[config.mk]
export PLATFORM = asap7
export DESIGN_NAME = pixel_hit_tot_buffer
export DESIGN_NICKNAME = d
export VERILOG_FILES = /design/src/rtl/pixel_hit_tot_buffer.sv
export SDC_FILE = /design/constraint.sdc
export NUM_CORES = 1
export LEC_CHECK = 0
export ABC_AREA = 1
export BUFFER_PORTS_ARGS = -buffer_cell BUFx2_ASAP7_75t_R
export CAP_MARGIN = 20
export CELL_PAD_IN_SITES_DETAIL_PLACEMENT = 1
export CELL_PAD_IN_SITES_GLOBAL_PLACEMENT = 1
export CORE_MARGIN = 1.5
export CORE_UTILIZATION = 45
export CORNER = TC
export DETAILED_ROUTE_END_ITERATION = 8
export PLACE_DENSITY_LB_ADDON = 0.1
export SLEW_MARGIN = 40
export SYNTH_ARGS = -nofsm -noshare
export SYNTH_HDL_FRONTEND = slang
export SYNTH_SLANG_ARGS = --single-unit
[constraint.sdc]
# times in ps, capacitances in fF
create_clock -name Clk -period 230 [get_ports Clk]
set_input_delay 34.5 -clock Clk [delete_from_list [all_inputs] [get_ports Clk]]
set_output_delay 34.5 -clock Clk [all_outputs]
set_load 0.5 [all_outputs]
[src/rtl/pixel_hit_tot_buffer.sv]
// Per-pixel hit processor: synchronizes the hit level, measures ToT in BX cycles,
// timestamps the leading edge and queues completed hits in a small FWFT FIFO.
`timescale 1ns/1ps
module pixel_hit_tot_buffer #(
  parameter int unsigned TOT_W   = 4,
  parameter int unsigned TOT_MAX = 15,
  parameter int unsigned TS_W    = 8,
  parameter int unsigned DEPTH   = 4
) (
  input  logic                   Clk,
  input  logic                   Reset,
  input  logic                   HitIn,
  input  logic                   PowerDown,
  input  logic [TS_W-1:0]        BcId,
  output logic [TS_W+TOT_W-1:0]  HitDataOut,
  output logic                   HitValid,
  input  logic                   HitRead,
  output logic                   Overflow,
  input  logic                   ClearOverflow,
  output logic                   Busy
);

  localparam int unsigned AW = $clog2(DEPTH);
  localparam int unsigned DW = TS_W + TOT_W;

  typedef enum logic {IDLE, COUNT} state_e;

  state_e           state_q, state_d;
  logic             hs_meta_q, hs_q;
  logic [TOT_W-1:0] tot_q, tot_d;
  logic [TS_W-1:0]  ts_q, ts_d;
  logic [DW-1:0]    mem_q [DEPTH];
  logic [AW:0]      wr_ptr_q, wr_ptr_d, rd_ptr_q, rd_ptr_d;
  logic             ovf_q, ovf_d;
  logic             commit, empty, full, pop, push, drop;

  always_ff @(posedge Clk or posedge Reset) begin
    if (Reset) begin
      hs_meta_q <= 1'b0;
      hs_q      <= 1'b0;
      state_q   <= IDLE;
      tot_q     <= '0;
      ts_q      <= '0;
      wr_ptr_q  <= '0;
      rd_ptr_q  <= '0;
      ovf_q     <= 1'b0;
    end else begin
      hs_meta_q <= HitIn;
      hs_q      <= hs_meta_q;
      state_q   <= state_d;
      tot_q     <= tot_d;
      ts_q      <= ts_d;
      wr_ptr_q  <= wr_ptr_d;
      rd_ptr_q  <= rd_ptr_d;
      ovf_q     <= ovf_d;
    end
  end

  // Storage needs no reset: HitDataOut is masked to zero whenever the FIFO is empty.
  always_ff @(posedge Clk) begin
    if (push) mem_q[wr_ptr_q[AW-1:0]] <= {ts_q, tot_q};
  end

  always_comb begin
    state_d = state_q;
    tot_d   = tot_q;
    ts_d    = ts_q;
    commit  = 1'b0;
    case (state_q)
      IDLE: begin
        if (!PowerDown && hs_q) begin
          state_d = COUNT;
          ts_d    = BcId;
          tot_d   = TOT_W'(1);
        end
      end
      COUNT: begin
        if (PowerDown) begin
          state_d = IDLE;
        end else if (hs_q) begin
          if (tot_q < TOT_W'(TOT_MAX)) tot_d = tot_q + 1'b1;
        end else begin
          commit  = 1'b1;
          state_d = IDLE;
        end
      end
      default: state_d = IDLE;
    endcase
  end

  // A pop in the same cycle frees the slot, so a commit into a full FIFO still lands.
  always_comb begin
    empty    = (wr_ptr_q == rd_ptr_q);
    full     = (wr_ptr_q[AW] != rd_ptr_q[AW]) && (wr_ptr_q[AW-1:0] == rd_ptr_q[AW-1:0]);
    pop      = HitRead && !empty;
    push     = commit && (!full || pop);
    drop     = commit && full && !pop;
    wr_ptr_d = push ? wr_ptr_q + 1'b1 : wr_ptr_q;
    rd_ptr_d = pop  ? rd_ptr_q + 1'b1 : rd_ptr_q;
    if (drop)               ovf_d = 1'b1;
    else if (ClearOverflow) ovf_d = 1'b0;
    else                    ovf_d = ovf_q;
  end

  always_comb begin
    HitValid   = !empty;
    HitDataOut = empty ? '0 : mem_q[rd_ptr_q[AW-1:0]];
    Overflow   = ovf_q;
    Busy       = (state_q == COUNT);
  end

endmodule

Word-level counts from Yosys, hierarchy flattened
Memory sizes are Yosys's and may differ from the RTL's.
Cells that the tools add are included.
{"block": "classes", "add_sub_neg": 3, "n_lt_le_gt_ge": 1, "eq_ne": 7, "mux": 17, "bitwise": 1, "reduce_logical": 14}
{"operator": "$mux W4", "count": 4}
{"operator": "$mux W12", "count": 1}
{"operator": "$mux W1", "count": 10}
{"operator": "$pmux W4 S2", "count": 1}
{"operator": "$add A3 B1 Y3 const B", "count": 2}
{"operator": "$logic_and A1 B1 Y1", "count": 6}
{"operator": "$add A4 B1 Y4 const B", "count": 1}
{"operator": "$logic_not A1 Y1", "count": 4}
{"operator": "$lt A4 B4 Y1 const B", "count": 1}
{"operator": "$ne A2 B1 Y1 const B", "count": 2}
{"operator": "$ne A2 B2 Y1 const B", "count": 2}
{"operator": "$reduce_and A4 Y1", "count": 1}
{"operator": "$eq A3 B3 Y1", "count": 1}
{"operator": "$eq A2 B2 Y1", "count": 1}
{"operator": "$pmux W1 S2", "count": 1}
{"operator": "$reduce_and A2 Y1", "count": 1}
{"operator": "$reduce_bool A2 Y1", "count": 1}
{"operator": "$logic_or A1 B1 Y1", "count": 1}
{"operator": "$ne A1 B1 Y1", "count": 1}
{"operator": "$not A1 Y1", "count": 1}
{"block": "word_totals", "regBits": 22, "ramBits": 48, "in_bits": 14, "out_inout_bits": 15, "elab_cells": 52, "n_memories": 1}
{"name": "mem_q", "depth": 4, "width": 12, "read_ports": 1, "rd_clocked_by_memory_dff": 0, "wr": 1, "line": "32", "rtl": "logic [DW-1:0] mem_q [DEPTH];"}

Logic depth before layout (Yosys ltp)
{"block": "depth", "ltp_word": 7, "depth_mapped": 8, "depth_no_buf": 6}

Worst setup path after synthesis
OpenSTA, ideal clock, no wires.
{"block": "synth_path", "path_type": "reg2reg", "from": "register wr_ptr_q[1]", "to": "memory mem_q[1][11] (netlist name)", "setup_ps": 20.6, "t_arrival_ps": 237.9, "t_required_ps": 209.4, "path_slack_ps": -28.5, "path_stages_with_launch": 7, "n_path_buf": 1, "synth_period_minus_slack_ps": 258.5, "path_cell_list": "DFFASRHQNx1 > INVx1 > NOR2x1 > INVx1 > BUFx2 > OAI21x1 > NAND2x1"}
{"block": "synth_via", "elab_chain_len": 7, "elab_cells_between_ends": 10, "cone_classes": "eq/ne (2); mux (2); reduce/logical (6)"}
{"item": "start, declared", "line": "33", "rtl": "logic [AW:0] wr_ptr_q, wr_ptr_d, rd_ptr_q, rd_ptr_d;"}
{"item": "start signal, assigned", "line": "53", "rtl": "wr_ptr_q <= wr_ptr_d;"}
{"item": "$eq A3 B3 Y1 / $eq A2 B2 Y1 (equally long branches)", "line": "93, 94"}
{"item": "$logic_not A1 Y1 / $logic_and A1 B1 Y1 (equally long branches)", "line": "95, 94"}
{"item": "$logic_and A1 B1 Y1 / $logic_not A1 Y1 (equally long branches)", "line": "95, 96"}
{"item": "$logic_or A1 B1 Y1", "line": "96", "rtl": "push = commit && (!full || pop);"}
{"item": "$logic_and A1 B1 Y1", "line": "96"}
{"item": "$mux W1", "line": "61", "rtl": "if (push) mem_q[wr_ptr_q[AW-1:0]] <= {ts_q, tot_q};"}
{"item": "$mux W1 (implied by the code)", "line": "61"}
{"item": "end, declared", "line": "32"}
Several ways; a longest one is shown, not always the timed one.

Final worst setup path
{"block": "layout_path", "from": "register rd_ptr_q[0]", "to": "output HitDataOut[1]"}
{"block": "layout_via", "elab_chain_len": 2, "elab_cells_between_ends": 3, "cone_classes": "eq/ne (1); mux (1); memory (1)"}
{"item": "start, declared", "line": "33"}
{"item": "start signal, assigned", "line": "54", "rtl": "rd_ptr_q <= rd_ptr_d;"}
{"item": "$mem_v2 Z4 W12 / $eq A3 B3 Y1 (equally long branches)"}
{"item": "$mux W12 *", "line": "107", "rtl": "HitDataOut = empty ? '0 : mem_q[rd_ptr_q[AW-1:0]];"}
{"item": "end, declared", "line": "15", "rtl": "output logic [TS_W+TOT_W-1:0] HitDataOut,"}
Every way passes the cells marked *; elsewhere a longest branch is shown, timed or not.

==> summary.txt <==
Cells and area
  – Finished Layout Cells: 671
  – Area growth syn-to-layout: 29.1%
  – Final layout net count: slightly below 600
  – Share of layout cells above drive strength 1: 0.428
  – Fillers: 925
  – Antenna cells: 0

Die
  – Std-Cell Rows: 42
  – Die W: ~15 um
  – Core Box Area: ~130 um^2
  – Initial Utilization: 0.466
  – Full die area: 216 um^2
  – I/O pins: 29
  – DIE HEIGHT: 14.7 um

Pwr
  – Psw: 0.000869 W
  – Pwr dens: 27,300 mW/mm^2
  – Clock group share of total power: 0.105
  – Total power: around 0.0022 W
  – Part of the power in registers: 0.267
  – P_leak: around 73 nW
  – Logic pwr share: 0.628
  – Pint: approximately 0.0013 W
  – Worst vdd ir: roughly 9000 uV
  – Net Sw Frac: 0.400

Clock tree
  – Sink Count: 70
  – CTS Buffer Depth: 2
  – CTS tree: done
  – Clk root buf: BUFx4
  – TritonCTS buffer count: 9
  – H-tree levels: 3
  – Clock latency on the worst-skew pair: 63 ps
  – Clk pin slew, worst setup/hold paths: between 20 and 25 ps

STA
  – Slew @ Worst Pin: 116 ps
  – Post-layout min period: ~310 ps
  – RSZ-0062 raised after global routing: true
  – Fmax: 3190 MHz
  – Final hold vios: 0
  – Clock Skews: 3.99 ps
  – TNS Setup: -3206 ps
  – Final setup fails: 67
  – Slew margin rel.: 0.637
  – Slew Limit Fails: 0
  – Setup ws final: -83.4 ps
  – Final period util: 1.36

Min path
  – Hold Path Class: primary input to register

Worst setup path
  – CP Class: register to primary output
  – Critical path endpoint category: primary output
  – CP Launch Type: register
  – CP required: a little under 200 ps
  – Max FO, Critical Path: 8
  – Crit path DAT: 279 ps

Yosys
  – Yosys reg bits: 70
  – Mapped Avg Cell Area: 0.135 um^2
  – Leading area contributor after synthesis: DFFHQNx1
  – Sequential share of the synthesized area: 0.363
  – Cells after synthesis: 455
  – Post-synthesis cell type count: 28
  – Synth warn: 1
  – Top cell type's share of synthesized area: 0.227
  – Syn Std Cell Area: 61.6 um^2
  – Synth area leaders: DFFHQNx1 23%, DFFASRHQNx1 14%, OAI21x1 10%

Placed design
  – Placer Congestion: roughly 0.54
  – Placed insts: 606
  – Post-DP HPWL: slightly above 900 um
  – Port bufs: 28

Routing
  – DRT Wirelength: 1440 um
  – Total number of vias: between 4,000 and 5,000
  – 1st-iter DRT viols: 19
  – Post-DRT Antenna Nets: 0
  – # DRC: 0
  – Drt wl/cell: ~2.1 um
  – Pre-antenna DRT Iters: 3
  – Routed length on M4: 91 um
  – Vias per inst: 6.38
  – Wl on M2: 524 um
  – M3 WL: between 700 and 800 um

Global route
  – M3 GRT Util: 0.189
  – Grt M2 use: 0.175
  – GR peak layer: M3
  – First-pass GRT wire length: between 2000 and 2500 um
  – Largest net degree at the start of global routing: 23
  – Grt ovf: 0
  – Gr usage total: 0.0854
  – Vias in the first global route: 4,158
  – M4 Use GR: 0.0208

Run status
  – Status: finished, violations left
  – Failing checks: negative setup slack

Run
  – Max-cap violations: 0
==> final cells by class <==
type / count / area, um^2 / area share
inverters: 79 / 3.56 / 0.0447
repair buffers: 125 / 14.4 / 0.181
multi-input cells: 275 / 34.4 / 0.432
clock buffers: 14 / 1.37 / 0.0172
flip-flops and latches: 70 / 22.3 / 0.281
clock inverters: 2 / 0.117 / 0.00147
tie cells: 22 / 0.962 / 0.0121
well taps: 84 / 2.45 / 0.0308
==> worst max-delay path, stage by stage (launching register included) <==
cell         delay, ps
DFFASRHQNx1         68
BUFx3               30
INVx4               11
BUFx6f              20
OA21x2              23
OA21x2              23
OA21x2              22
BUFx3               16
==> synthesized netlist by cell type, drive strengths merged <==
cell,n
OR3,1
DFFHQN,48
AO32,1
OA211,1
AND3,9
NAND3,48
XOR2,8
BUF,30
NAND2,62
OA21,60
XNOR2,2
OAI21,54
NOR2,10
TIEHI,1
AND2,5
INV,79
DFFASRHQN,22
AO21,9
AOI21,5
==> power by group through the flow <==
stage,Clock (W),Combinational [W],Sequential [W]
2_1_floorplan,0,0.000884,0.000595
3_3_place_gp,0,0.00116,0.000604
3_5_place_dp,0,0.00117,0.000605
4_1_cts,0.000231,0.00136,0.000580
5_1_grt,0.000244,0.00142,0.000587
6_report,0.000228,0.00136,0.000580
==> registers in the layout, summed over array words and instances, names as in the netlist <==
name	cells
mem_q	48
ts_q	8
tot_q	4
rd_ptr_q	3
wr_ptr_q	3
Busy	1
Overflow	1
hs_meta_q	1
hs_q	1
==> layer usage <==
metal  up-vias  share of wire
M4          32          0.063
M3         147           0.55
M5           0          0.027
M6           0              0
M2        2447           0.36
M7           -              0
M1        1655              -
==> metrics by stage <==
step	hold slack, ps	area (um^2)	util	worst slack, ps
after floorplan	24.1	62.8	-	-25.7
after global placement	39.9	69.6	0.526	-23.2
after detailed placement	40.1	69.6	0.526	-26.3
after CTS	0.381	79.0	0.597	-84.2
after global routing	1.18	79.5	0.601	-96.3
final	5.39	79.5	0.601	-83.4
==> layout by cell type (no fill, tap or decap), types with 9 or more instances in the layout <==
cell and instances:
NAND3x2 19, OA21x2 60, BUFx2 31, AO21x1 9
NAND3x1 29, NAND2x2 13, BUFx6f 29, TIEHIx1 22
DFFHQNx1 48, NAND2x1 49, INVx1 75, DFFASRHQNx1 22
AND3x1 9, BUFx12f 11, BUFx4 9, OAI21x1 54
BUFx3 56
==> timing repair <==
action                     4_1_cts  5_1_grt
setup endpoints to repair       67       70
hold endpoints to repair        29        4
gates cloned                    13        0
hold buffers                     9        4
gates resized for setup         80       10
pin swaps                       48        9
setup buffers                   23        6
==> path summary, 6_finish.rpt <==
kind / startpoint / to / slack, ps / depth (start not counted)
setup / recovery: rd_ptr_q[0] / HitDataOut[1] / -83 / 7
hold / removal: BcId[4] / ts_q[4] / 5 / 3
setup reg to reg: rd_ptr_q[0] / mem_q[1][8] / -51 / 10
hold reg to reg: hs_meta_q / hs_q / 48 / 1
max in group asynchronous: Reset / wr_ptr_q[1] / 194 / 4
min in group asynchronous: Reset / tot_q[3] / 13 / 4
==> kinds of logic (layout without fill, tap and decap cells) <==
logic type / Yosys count / after routing / synth area share
compound gates: 130 / 130 / 0.228
other cells: 1 / 22 / 0.000710
buf+inv: 109 / 220 / 0.102
flops: 70 / 70 / 0.363
simple gates: 135 / 135 / 0.280
xor+xnor: 10 / 10 / 0.0270
(Power assumes the default switching activity.)
